$ cat config.mk
export PLATFORM = ihp-sg13g2
export DESIGN_NAME = ring_l1a_addr_ctrl
export DESIGN_NICKNAME = d
export VERILOG_FILES = /design/src/rtl/ring_l1a_addr_ctrl.sv
export SDC_FILE = /design/constraint.sdc
export NUM_CORES = 1
export LEC_CHECK = 0
export BUFFER_PORTS_ARGS = -buffer_cell sg13g2_buf_4
export CAP_MARGIN = 20
export CORE_ASPECT_RATIO = 0.75
export CORE_MARGIN = 20
export CORE_UTILIZATION = 31
export DETAILED_ROUTE_END_ITERATION = 10
export PLACE_DENSITY = 0.47
export SETUP_SLACK_MARGIN = 0.02
export SLEW_MARGIN = 20
export SYNTH_ARGS = -nofsm -noshare
export SYNTH_HDL_FRONTEND = slang
export SYNTH_SLANG_ARGS = --single-unit
$ cat constraint.sdc
create_clock -name CLK -period 4.26 [get_ports CLK]
set_clock_uncertainty 0.1 [all_clocks]
set_input_delay 0.213 -clock CLK [delete_from_list [all_inputs] [get_ports CLK]]
set_output_delay 0.213 -clock CLK [all_outputs]
set_load 0.005 [all_outputs]
$ cat src/rtl/ring_l1a_addr_ctrl.sv
// Ring buffer address/trigger manager: free-running write pointer, L1A start-address FIFO,
// read-address sequencing for the ring-to-event-buffer transfer FSM, and error flags.
module ring_l1a_addr_ctrl #(
  parameter int unsigned RING_AW    = 7,
  parameter int unsigned L1A_AW     = 3,
  parameter int unsigned PRETRIG    = 8,
  parameter int unsigned AMT_THRESH = 2
) (
  input  logic                CLK,
  input  logic                RST,
  input  logic                RUN,
  input  logic                SMP_TICK,
  input  logic                L1A,
  input  logic                LD_ADDR,
  input  logic                INC_SMP,
  input  logic                NXT_L1A,
  output logic [RING_AW-1:0]  WR_ADDR,
  output logic [RING_AW-1:0]  RD_ADDR,
  output logic [L1A_AW:0]     L1A_CNT,
  output logic                L1A_BUF_MT,
  output logic                L1A_BUF_FL,
  output logic                RING_AMT,
  output logic                L1A_OVFL,
  output logic                OVWR_ERR,
  output logic                SEQ_ERR
);

  localparam int unsigned DEPTH = 2 ** L1A_AW;
  localparam int unsigned CNT_W = L1A_AW + 1;

  typedef enum logic {IDLE, ACTIVE} state_t;

  state_t             state;
  logic [RING_AW-1:0] fifo_mem [DEPTH];
  logic [L1A_AW-1:0]  wr_ptr;
  logic [L1A_AW-1:0]  rd_ptr;

  logic               wr_en;
  logic [RING_AW-1:0] wr_inc;
  logic [RING_AW-1:0] entry;
  logic [RING_AW-1:0] head;
  logic [RING_AW-1:0] diff;
  logic [RING_AW-1:0] prot;
  logic               prot_vld;
  logic               do_nxt;
  logic               do_inc;
  logic               do_ld;
  logic               multi;
  logic               illegal;
  logic               pop;
  logic               push;
  logic               ovfl_c;
  logic [CNT_W-1:0]   cnt_nxt;

  // Strobe decode, FIFO control and protection address
  always_comb begin
    wr_en    = RUN & SMP_TICK;
    wr_inc   = WR_ADDR + RING_AW'(1);
    entry    = WR_ADDR - RING_AW'(PRETRIG);
    head     = fifo_mem[rd_ptr];
    diff     = WR_ADDR - RD_ADDR;
    // Only the highest-priority strobe is acted upon: NXT_L1A > INC_SMP > LD_ADDR
    do_nxt   = NXT_L1A;
    do_inc   = INC_SMP & ~NXT_L1A;
    do_ld    = LD_ADDR & ~INC_SMP & ~NXT_L1A;
    multi    = (NXT_L1A & INC_SMP) | (NXT_L1A & LD_ADDR) | (INC_SMP & LD_ADDR);
    illegal  = 1'b0;
    if (state == IDLE) illegal = NXT_L1A | INC_SMP | (LD_ADDR & L1A_BUF_MT);
    else               illegal = LD_ADDR;
    pop      = (state == ACTIVE) & do_nxt;
    push     = L1A & (~L1A_BUF_FL | pop);
    ovfl_c   = L1A & L1A_BUF_FL & ~pop;
    cnt_nxt  = L1A_CNT + CNT_W'(push) - CNT_W'(pop);
    prot_vld = (state == ACTIVE) | ~L1A_BUF_MT;
    prot     = (state == ACTIVE) ? RD_ADDR : head;
  end

  // FIFO storage needs no reset; occupancy is tracked by the pointers
  always_ff @(posedge CLK) begin
    if (push) fifo_mem[wr_ptr] <= entry;
  end

  always_ff @(posedge CLK or posedge RST) begin
    if (RST) begin
      state      <= IDLE;
      WR_ADDR    <= '0;
      RD_ADDR    <= '0;
      wr_ptr     <= '0;
      rd_ptr     <= '0;
      L1A_CNT    <= '0;
      L1A_BUF_MT <= 1'b1;
      L1A_BUF_FL <= 1'b0;
      RING_AMT   <= 1'b0;
      L1A_OVFL   <= 1'b0;
      OVWR_ERR   <= 1'b0;
      SEQ_ERR    <= 1'b0;
    end else begin
      if (wr_en) WR_ADDR <= wr_inc;
      if (push)  wr_ptr  <= wr_ptr + L1A_AW'(1);
      if (pop)   rd_ptr  <= rd_ptr + L1A_AW'(1);
      L1A_CNT    <= cnt_nxt;
      L1A_BUF_MT <= (cnt_nxt == '0);
      L1A_BUF_FL <= (cnt_nxt == CNT_W'(DEPTH));
      L1A_OVFL   <= ovfl_c;
      if (multi | illegal) SEQ_ERR <= 1'b1;
      if (wr_en & prot_vld & (wr_inc == prot)) OVWR_ERR <= 1'b1;
      RING_AMT   <= (state == ACTIVE) & ~do_nxt & (diff <= RING_AW'(AMT_THRESH));
      case (state)
        IDLE: begin
          if (do_ld & ~L1A_BUF_MT) begin
            RD_ADDR <= head;
            state   <= ACTIVE;
          end
        end
        ACTIVE: begin
          if (do_nxt)      state   <= IDLE;
          else if (do_inc) RD_ADDR <= RD_ADDR + RING_AW'(1);
        end
        default: state <= IDLE;
      endcase
    end
  end

endmodule
==> results by group, run 1 <==
Setup path
  • Worst Path Buf+Inv: 2
  • Critical Path Start: WR_ADDR[2]
  • Worst path max stage delay: 320 ps
  • FF-to-FF setup slack: 2380 ps
  • CP most frequent cell: a221oi_1
  • R2R cell count: 8
  • Crit-path leading delay family: compound AO/OA/AOI/OAI gates
  • Critical path's slowest cell: dfrbpq_1
  • Crit path DAT: 1940 ps
  • Worst path cell trace: buf_1 > inv_4 > a221oi_1 > a21oi_1 > o21ai_1 > nor2_1 > or3_1 > a221oi_1
  • CP Launch Type: register
  • R2R Path Start: WR_ADDR[2]
  • Worst setup path class: reg -> reg
  • Worst setup path endpoint: RING_AMT
  • Worst r2r dst: RING_AMT
  • Worst path required time: 4310 ps
  • Critical Path End Type: register
  • CP max FO: 8
  • Critical path depth: 8

Floorplan
  • Starting Density: 32.2%
  • Die height: 185 µm
  • Taps Inserted: 0
  • Ports: 32
  • Die X-Extent: 234 µm
  • Core area: 0.0271 mm²
  • FP Rows: 37
  • Die Area: 0.0433 mm²

Synth
  • Register area share after synthesis: 48.9%
  • Yosys reg bits: 87
  • Avg Cell Area, Syn: 20.1 µm²
  • Ys flop type: dfrbpq_1
  • Area share of the largest cell type after synthesis: 48.9%
  • Synth warn: 1
  • Commonest cells post-synth: 87 x dfrbpq_1, 54 x mux2_1, 35 x o21ai_1
  • Cell Area, Synth: 0.00872 mm²
  • Most frequent cell after synthesis: dfrbpq_1
  • Synth unique cells: 37
  • Cell taking the most area after synthesis: dfrbpq_1
  • Top cells by area, synth: dfrbpq_1 49%, mux2_1 11%, mux4_1 5.2%, xnor2_1 4.8%, o21ai_1 3.6%
  • Synth Instances: 433

STA
  • Max-fanout violation count: 1
  • Slew @ Worst Pin: 469 ps
  • Setup TNS: 0 ps
  • Tmin final: 1880 ps
  • Tcrit/Tclk final: 44.2%
  • Fmax: 531 MHz
  • Pins Over Slew Limit: 0
  • Max-slew headroom: 81.3%
  • Hold Fails Final Rpt: 0
  • RSZ-0062 raised after global routing: false
  • Final setup fails: 0

Power
  • Maximum VDD drop: 3530 µV
  • Pwr/cell area: 390 mW/mm²
  • Total power: 3.89 mW
  • Leakage: 1130 nW

Placement
  • Port buffer count: 31
  • Final Wtd Congestion: 0.485
  • Detailed Place HPWL: 12200 µm

Global routing
  • First-pass GRT wire length: 23900 µm
  • Global Route Usage Sum: 5.00%
  • Gr ovfl total: 0
  • Vias in the first global route: 3491
  • Largest net degree at the start of global routing: 17
  • Initial antenna violation count: 0

Finish
  • Layout cell share with drive strength beyond 1: 11.0%
  • Filler instances: 1683
  • Area growth syn-to-layout: 14.3%
  • Diodes inserted: 0
  • Nets: 539

Clocking
  • Post-CTS setup buffers: 0
  • CTS root buf: buf_8
  • Clock latency on the worst-skew pair: 300 ps
  • Post-CTS Resized: 0
  • H-tree levels: 4
  • TritonCTS Buffers: 17
  • CTS max path bufs: 2
  • Sink Count: 87
  • Register clock-pin slew on the reported worst setup and hold paths: 30 ps
  • CTS tree: done
  • Number of hold buffers added after cts: 1

Routing
  • WL Metal3: 8400 µm
  • Drt first pass iters: 4
  • Initial DRC Count: 93
  • ANT nets after route: 0
  • Wire length on Metal4: 116 µm
  • Highest metal used: Metal4
  • Wirelength, routed: 15900 µm
  • Metal2 wire length: 7370 µm
  • Vias per cell: 6.02
  • DRC viols: 0
  • Via Count: 3239
  • Drt wl/cell: 29.5 µm

Status
  • Status: finished, violations left
  • Failing checks: fanout limit

Hold path
  • Hold Crit Class: in -> reg

Run
  • Max cap viols: 0
-- power by group --
group	internal, mW	switching (mW)
clock network	0.568	0.273
registers	1.61	0.195
logic	0.659	0.585
-- cell families after synthesis --
logic type | after synthesis | share of synthesized area [%]
compound gates | 63 | 7.26
simple gates | 125 | 12.7
xor+xnor | 37 | 6.16
buf+inv | 54 | 8.42
flops | 87 | 48.9
mux | 66 | 16.5
other cells | 1 | 0.0832
-- cell usage in the layout, fill, tap and decap left out --
| cell type | count |
|---|---|
| a22oi_1 | 5 |
| a21oi_2 | 1 |
| buf_8 | 1 |
| nor3_1 | 7 |
| tiehi | 56 |
| a21o_1 | 4 |
| nor3_2 | 3 |
| nor2b_1 | 10 |
| or2_1 | 4 |
| inv_2 | 2 |
| buf_16 | 16 |
| nor4_1 | 2 |
| dfrbpq_1 | 87 |
| nand3_1 | 13 |
| nand3b_1 | 2 |
| xnor2_1 | 29 |
| nand2b_2 | 1 |
| and3_1 | 2 |
| mux2_1 | 54 |
| nand2_2 | 2 |
| xor2_1 | 8 |
| a221oi_1 | 6 |
| mux4_1 | 12 |
| buf_1 | 34 |
| inv_4 | 1 |
| nand4_1 | 4 |
| or3_1 | 4 |
| nand2b_1 | 8 |
| o21ai_1 | 35 |
| and2_1 | 9 |
| nor2_1 | 19 |
| dlygate4sd3_1 | 1 |
| inv_1 | 18 |
| buf_4 | 31 |
| nand2_1 | 34 |
| a21oi_1 | 12 |
| nor2b_2 | 1 |
-- registers in the layout, summed over array words and instances (netlist names) --
signal and count:
OVWR_ERR 1, L1A_CNT 4, rd_ptr 3, L1A_BUF_FL 1, wr_ptr 3, WR_ADDR 7
RD_ADDR 7, state 1, RING_AMT 1, L1A_BUF_MT 1, SEQ_ERR 1, fifo_mem 56
L1A_OVFL 1
-- metrics by stage --
step	hold WS, ps	cell area (µm²)	cells	setup slack (ps)	utilization, %
floorplan	162	9120	488	2890	-
global placement	176	9160	511	2380	33.9
detailed placement	179	9160	511	2400	33.9
CTS	22.2	9970	538	2370	36.9
global route	22.6	9970	538	2270	36.9
finish	40.6	9970	538	2380	36.9
-- worst reg2reg max path, stage by stage, from the launching register on --
cell	delay, ps
dfrbpq_1	320
buf_1	260
inv_4	80
a221oi_1	250
a21oi_1	80
o21ai_1	240
nor2_1	120
or3_1	170
a221oi_1	120
-- layout make-up --
cell class | instances | area, µm² | share of cell area, %
sequential | 87 | 4260 | 42.7
multi-input combinational | 291 | 3720 | 37.3
clock buffer | 17 | 749 | 7.51
timing repair buffer | 66 | 713 | 7.15
tie | 56 | 406 | 4.07
inverter | 12 | 74.4 | 0.746
clock inverter | 9 | 49.0 | 0.491
-- per-layer routing --
layer / vias up / global-route usage (%)
Metal1: 1713 / -
Metal2: 1489 / 10.4
Metal3: 37 / 9.58
Metal4: 0 / 0.0721
Metal5: - / 0
-- worst min path at each step --
stage | endpoint | cells past startpoint | slack [ps] | startpoint
global placement | SEQ_ERR | 1 | 180 | SEQ_ERR
floorplan | fifo_mem[1][2] | 2 | 160 | fifo_mem[1][2]
detailed placement | wr_ptr[0] | 1 | 180 | wr_ptr[0]
finish | state | 3 | 40 | LD_ADDR
global route | SEQ_ERR | 3 | 20 | LD_ADDR
CTS | state | 3 | 20 | LD_ADDR
No activity file was read; power rests on OpenSTA's default activity.
==> inputs of run 2 (changes only) <==
==> constraint.sdc (replaced) <==
create_clock -name CLK -period 1.77 [get_ports CLK]
set_clock_uncertainty 0.1 [all_clocks]
set_input_delay 0.0885 -clock CLK [delete_from_list [all_inputs] [get_ports CLK]]
set_output_delay 0.0885 -clock CLK [all_outputs]
set_load 0.005 [all_outputs]
==> results by group, run 2 (synthesis results as in run 1) <==
Status
  • Status: finished, violations left (unchanged)
  • Failing checks: fanout limit (unchanged)

Routing
  • DRC viols: 0 (unchanged)
  • ANT nets after route: 0 (unchanged)
  • Drt first pass iters: 4 (unchanged)
  • Initial DRC Count: 99 (was 93)
  • Vias per cell: 5.85 (was 6.02)
  • Via Count: 3225 (was 3239)
  • Wirelength, routed: 15700 µm (was 15900 µm)
  • Drt wl/cell: 28.6 µm (was 29.5 µm)

Floorplan
  • Die height: 185 µm (unchanged)
  • Die X-Extent: 234 µm (unchanged)
  • Starting Density: 32.2% (unchanged)
  • Taps Inserted: 0 (unchanged)
  • Ports: 32 (unchanged)
  • Core area: 0.0271 mm² (unchanged)
  • FP Rows: 37 (unchanged)
  • Die Area: 0.0433 mm² (unchanged)

Hold path
  • Hold Crit Class: in -> async (was in -> reg)

Setup path
  • Critical path's slowest cell: dfrbpq_1 (unchanged)
  • Crit-path leading delay family: simple AND/OR/NAND/NOR gates (was compound AO/OA/AOI/OAI gates)
  • Worst path max stage delay: 180 ps (was 320 ps)
  • Critical Path Start: rd_ptr[0] (was WR_ADDR[2])
  • CP most frequent cell: o21ai_1 (was a221oi_1)
  • CP Launch Type: register (unchanged)
  • Worst Path Buf+Inv: 2 (unchanged)
  • Crit path DAT: 1630 ps (was 1940 ps)
  • Critical Path End Type: register (unchanged)
  • Worst setup path class: reg -> reg (unchanged)
  • Worst path cell trace: buf_4 > buf_2 > mux2_1 > o21ai_1 > nor3_2 > o21ai_1 > nand3_1 > nor4_1 > a21o_1 (was buf_1 > inv_4 > a221oi_1 > a21oi_1 > o21ai_1 > nor2_1 > or3_1 > a221oi_1)
  • Worst path required time: 1850 ps (was 4310 ps)
  • CP max FO: 7 (was 8)
  • R2R Path Start: rd_ptr[0] (was WR_ADDR[2])

Finish
  • Max reg flops: 56 (unchanged)
  • Finished Layout Cells: 551 (was 538)
  • Filler instances: 1661 (was 1683)
  • Most frequent cells in the layout: 87 x dfrbpq_1, 56 x tiehi, 54 x mux2_1, 35 x o21ai_1 (unchanged)
  • Top Registers: fifo_mem x56, RD_ADDR x7, WR_ADDR x7 (unchanged)
  • Diodes inserted: 0 (unchanged)
  • Commonest non-fill, non-tap cell in the layout: dfrbpq_1 (unchanged)
  • Area growth syn-to-layout: 16.2% (was 14.3%)
  • Nets: 552 (was 539)
  • Layout cell share with drive strength beyond 1: 12.3% (was 11.0%)
  • Biggest register: fifo_mem (unchanged)

Global routing
  • Metal2 GRT Util: 10.2% (was 10.4%)
  • Largest net degree at the start of global routing: 17 (unchanged)
  • Gr ovfl total: 0 (unchanged)
  • Initial antenna violation count: 0 (unchanged)
  • Vias in the first global route: 3628 (was 3491)
  • GR Util Metal4: 0% (was 0.0721%)
  • Global Route Usage Sum: 5.05% (was 5.00%)
  • Metal3 Use GR: 9.93% (was 9.58%)
  • Most Used Layer, Global Route: Metal2 (unchanged)
  • First-pass GRT wire length: 24400 µm (was 23900 µm)

Placement
  • Placed cells: 520 (was 511)
  • Final Wtd Congestion: 0.484 (was 0.485)
  • Pre-CTS WS: 213 ps (was 2400 ps)
  • Port buffer count: 31 (unchanged)
  • Detailed Place HPWL: 12300 µm (was 12200 µm)

STA
  • RSZ-0062 raised after global routing: false (unchanged)
  • Tcrit/Tclk final: 87.5% (was 44.2%)
  • Pins Over Slew Limit: 0 (unchanged)
  • Fmax: 646 MHz (was 531 MHz)
  • Max-fanout violation count: 1 (unchanged)
  • Setup TNS: 0 ps (unchanged)
  • Max-slew headroom: 86.3% (was 81.3%)
  • Slew @ Worst Pin: 344 ps (was 469 ps)
  • Tmin final: 1550 ps (was 1880 ps)
  • Final setup fails: 0 (unchanged)
  • Final WS setup: 221 ps (was 2380 ps)
  • Hold Fails Final Rpt: 0 (unchanged)
  • Hold slack: 88.4 ps (was 40.6 ps)

Power
  • Pwr/cell area: 925 mW/mm² (was 390 mW/mm²)
  • Maximum VDD drop: 10300 µV (was 3530 µV)
  • Leakage: 1130 nW (about the same)
  • Total power: 9.38 mW (was 3.89 mW)

Clocking
  • CTS max path bufs: 2 (unchanged)
  • Post-CTS Resized: 0 (unchanged)
  • Clock latency on the worst-skew pair: 300 ps (about the same)
  • TritonCTS Buffers: 17 (unchanged)
  • CTS root buf: buf_8 (unchanged)
  • Sink Count: 87 (unchanged)
  • H-tree levels: 4 (unchanged)
  • CTS tree: done (unchanged)
  • Register clock-pin slew on the reported worst setup and hold paths: 30 ps (about the same)

Run
  • Max cap viols: 0 (unchanged)
[run 2: cell types whose count changed in the layout (fill, tap and decap cells not counted)]
cell,before,now
dlygate4sd3_1,1,5
buf_4,31,32
buf_8,1,2
buf_2,0,7
[run 2: area by class of cell]
class | count | area (µm²) | share of cell area, %
tie | 56 | 406 | 4.01
clock buffer | 17 | 749 | 7.39
timing repair buffer | 79 | 880 | 8.68
inverter | 12 | 74.4 | 0.734
sequential | 87 | 4260 | 42.0
multi-input combinational | 291 | 3720 | 36.7
clock inverter | 9 | 49.0 | 0.483
[run 2: path summary, 6_finish.rpt]
path / end / slack [ps] / depth (start not counted)
worst max-delay path: OVWR_ERR / 220 / 9
worst min-delay path: L1A_CNT[0] / 90 / 2
worst max register to register: OVWR_ERR / 220 / 9
worst min register to register: SEQ_ERR / 190 / 1
max in group asynchronous: state / 1140 / 3
min in group CLK: OVWR_ERR / 110 / 5
[run 2: timing repair]
item,4_1_cts,5_1_grt
hold endpoints to repair,7,0
setup buffers,0,0
hold buffers,5,0
[run 2: report_power, final]
part | total [mW] | internal [mW] | switching [mW]
clock network | 2.02 | 1.37 | 0.654
registers | 4.36 | 3.87 | 0.483
logic | 3.00 | 1.64 | 1.36
[run 2: through the flow]
| step | area, µm² | utilization (%) |
|---|---|---|
| 6_report | 10100 | 37.5 |
| 5_1_grt | 10100 | 37.5 |
| 4_1_cts | 10100 | 37.5 |
| 3_5_place_dp | 9260 | 34.2 |
| 3_3_place_gp | 9260 | 34.2 |
| 2_1_floorplan | 9120 | - |
[run 2: per-layer routing]
metal   wire [µm]  up-vias  part of all wire [%]
Metal1          -     1747                     -
Metal2       7240     1459                    46
Metal3       8420       19                    53
Metal4         86        0                  0.55
Metal5          0        -                     0
==> inputs of run 3 (changes only) <==
--- a/config.mk
+++ b/config.mk
@@ -9,9 +9,9 @@
 export CAP_MARGIN = 20
 export CORE_ASPECT_RATIO = 0.75
 export CORE_MARGIN = 20
-export CORE_UTILIZATION = 31
+export CORE_UTILIZATION = 43
 export DETAILED_ROUTE_END_ITERATION = 10
-export PLACE_DENSITY = 0.47
+export PLACE_DENSITY = 0.61
 export SETUP_SLACK_MARGIN = 0.02
 export SLEW_MARGIN = 20
 export SYNTH_ARGS = -nofsm -noshare
==> results by group, run 3 (synthesis results as in run 1) <==
Status
  • Status: finished, violations left (unchanged)
  • Failing checks: fanout limit (unchanged)

Setup path
  • Critical Path End Type: register (unchanged)
  • Crit path DAT: 1700 ps (was 1630 ps)
  • Critical path's slowest cell: dfrbpq_1 (unchanged)
  • CP max FO: 8 (was 7)
  • Worst path max stage delay: 190 ps (was 180 ps)
  • Worst setup path class: reg -> reg (unchanged)
  • CP Launch Type: register (unchanged)
  • Worst path required time: 1850 ps (about the same)
  • Worst path cell trace: buf_4 > buf_1 > mux2_1 > o21ai_1 > nor3_2 > a22oi_1 > nand4_1 > nor4_1 > a21o_1 (was buf_4 > buf_2 > mux2_1 > o21ai_1 > nor3_2 > o21ai_1 > nand3_1 > nor4_1 > a21o_1)

Routing
  • Via Count: 3271 (was 3225)
  • Highest metal used: Metal4 (unchanged)
  • Vias per cell: 5.95 (was 5.85)
  • Initial DRC Count: 134 (was 99)
  • Metal2 wire length: 7440 µm (was 7240 µm)
  • DRC viols: 0 (unchanged)
  • Wirelength, routed: 15300 µm (was 15700 µm)
  • Drt first pass iters: 4 (unchanged)
  • Drt wl/cell: 27.8 µm (was 28.6 µm)
  • Wire length on Metal4: 153 µm (was 86 µm)
  • ANT nets after route: 0 (unchanged)
  • WL Metal3: 7700 µm (was 8420 µm)

Floorplan
  • Die height: 163 µm (was 185 µm)
  • Core area: 0.0192 mm² (was 0.0271 mm²)
  • Taps Inserted: 0 (unchanged)
  • Die X-Extent: 204 µm (was 234 µm)
  • FP Rows: 31 (was 37)
  • Ports: 32 (unchanged)
  • Starting Density: 45.3% (was 32.2%)
  • Die Area: 0.0334 mm² (was 0.0433 mm²)

STA
  • Max-slew headroom: 84.8% (was 86.3%)
  • Max-fanout violation count: 1 (unchanged)
  • Fmax: 618 MHz (was 646 MHz)
  • RSZ-0062 raised after global routing: false (unchanged)
  • Tcrit/Tclk final: 91.5% (was 87.5%)
  • Final setup fails: 0 (unchanged)
  • Hold Fails Final Rpt: 0 (unchanged)
  • Setup TNS: 0 ps (unchanged)
  • Slew @ Worst Pin: 380 ps (was 344 ps)
  • Tmin final: 1620 ps (was 1550 ps)
  • Pins Over Slew Limit: 0 (unchanged)

Finish
  • Top Registers: fifo_mem x56, RD_ADDR x7, WR_ADDR x7 (unchanged)
  • Area growth syn-to-layout: 15.9% (was 16.2%)
  • Max reg flops: 56 (unchanged)
  • Commonest non-fill, non-tap cell in the layout: dfrbpq_1 (unchanged)
  • Layout cell share with drive strength beyond 1: 11.3% (was 12.3%)
  • Most frequent cells in the layout: 87 x dfrbpq_1, 56 x tiehi, 54 x mux2_1, 39 x buf_1, 35 x o21ai_1 (was 87 x dfrbpq_1, 56 x tiehi, 54 x mux2_1, 35 x o21ai_1)
  • Nets: 551 (was 552)
  • Filler instances: 1038 (was 1661)
  • Biggest register: fifo_mem (unchanged)
  • Core Util, Final: 52.5% (was 37.5%)
  • Diodes inserted: 0 (unchanged)

Power
  • Clock share of power: 21.4% (was 21.6%)
  • Register share of total power: 46.7% (was 46.5%)
  • Sw Ratio: 26.6% (was 26.7%)
  • Pwr/cell area: 923 mW/mm² (was 925 mW/mm²)
  • NetSw: 2.48 mW (was 2.50 mW)
  • Leakage: 642 nW (was 1130 nW)
  • Internal Dissipation: 6.85 mW (was 6.88 mW)
  • Combinational share of power: 31.9% (was 32.0%)
  • Maximum VDD drop: 14500 µV (was 10300 µV)

Clocking
  • Post-CTS setup buffers: 0 (unchanged)
  • CTS tree: done (unchanged)
  • CTS root buf: buf_8 (unchanged)
  • CTS max path bufs: 2 (unchanged)
  • Sink Count: 87 (unchanged)
  • Register clock-pin slew on the reported worst setup and hold paths: 30 ps (about the same)
  • TritonCTS Buffers: 17 (unchanged)
  • Clock latency on the worst-skew pair: 300 ps (about the same)
  • H-tree levels: 4 (unchanged)

Placement
  • Port buffer count: 31 (unchanged)
  • Final Wtd Congestion: 0.482 (was 0.484)
  • Detailed Place HPWL: 11800 µm (was 12300 µm)

Global routing
  • Vias in the first global route: 3531 (was 3628)
  • Global Route Usage Sum: 6.47% (was 5.05%)
  • Gr ovfl total: 0 (unchanged)
  • Largest net degree at the start of global routing: 17 (unchanged)
  • Initial antenna violation count: 0 (unchanged)
  • First-pass GRT wire length: 24100 µm (was 24400 µm)

Run
  • Max cap viols: 0 (unchanged)

Hold path
  • Hold Crit Class: in -> async (unchanged)
-- run 3: changes by cell type in the layout (fill, tap and decap cells not counted), sizes merged --
cell / previous run / this run
buf: 91 / 90
-- run 3: stage by stage --
step                      power, mW  hold slack, ps  cell area [µm²]  cells  setup slack, ps
after floorplan                6.81            79.0             9120    488              402
after global placement         7.30             164             9230    519              234
after detailed placement       7.34             169             9230    519              183
after CTS                      9.39            59.6            10100    550              163
after global routing           9.81            79.5            10100    550             35.5
final                          9.33            63.1            10100    550              151
-- run 3: metal layers --
metal / vias to the layer above / track usage [%]
Metal5: - / 0
Metal3: 37 / 11.7
Metal2: 1491 / 14.5
Metal4: 0 / 0
Metal1: 1743 / -
-- run 3: power groups by stage --
| stage | sequential [mW] | combinational, mW | clock, mW |
|---|---|---|---|
| 2_1_floorplan | 4.13 | 2.68 | 0 |
| 3_3_place_gp | 4.37 | 2.93 | 0 |
| 3_5_place_dp | 4.39 | 2.95 | 0 |
| 4_1_cts | 4.37 | 2.99 | 2.03 |
| 5_1_grt | 4.45 | 3.25 | 2.10 |
| 6_report | 4.36 | 2.97 | 2.00 |
-- run 3: area by class of cell --
class | instances | area (µm²) | area share [%]
inverters | 12 | 74.4 | 0.736
flip-flops and latches | 87 | 4260 | 42.2
clock inverters | 9 | 49.0 | 0.485
clock buffers | 17 | 749 | 7.41
tie cells | 56 | 406 | 4.02
repair buffers | 78 | 847 | 8.38
multi-input cells | 291 | 3720 | 36.8
-- run 3: path summary, 6_finish.rpt --
check,from,end,slack [ps],cells past startpoint
max in group asynchronous,RST,WR_ADDR[0],1190,3
min in group CLK,RUN,OVWR_ERR,140,5
min,RST,wr_ptr[0],60,2
max reg2reg,rd_ptr[0],OVWR_ERR,150,9
max,rd_ptr[0],OVWR_ERR,150,9
min reg2reg,fifo_mem[7][3],fifo_mem[7][3],190,2
-- run 3: timing repair --
action | 4_1_cts | 5_1_grt
resized for setup | 0 | 0
hold buffers | 5 | 0
endpoints found under the hold margin | 7 | 0
setup endpoints to repair | 0 | 0
-- run 3: worst max-delay path, delay by kind of cell (launching register included) --
kind | cells | cell delay (ps)
mux | 1 | 180
compound gates | 3 | 330
simple gates | 3 | 380
buf+inv | 2 | 310
flops | 1 | 190
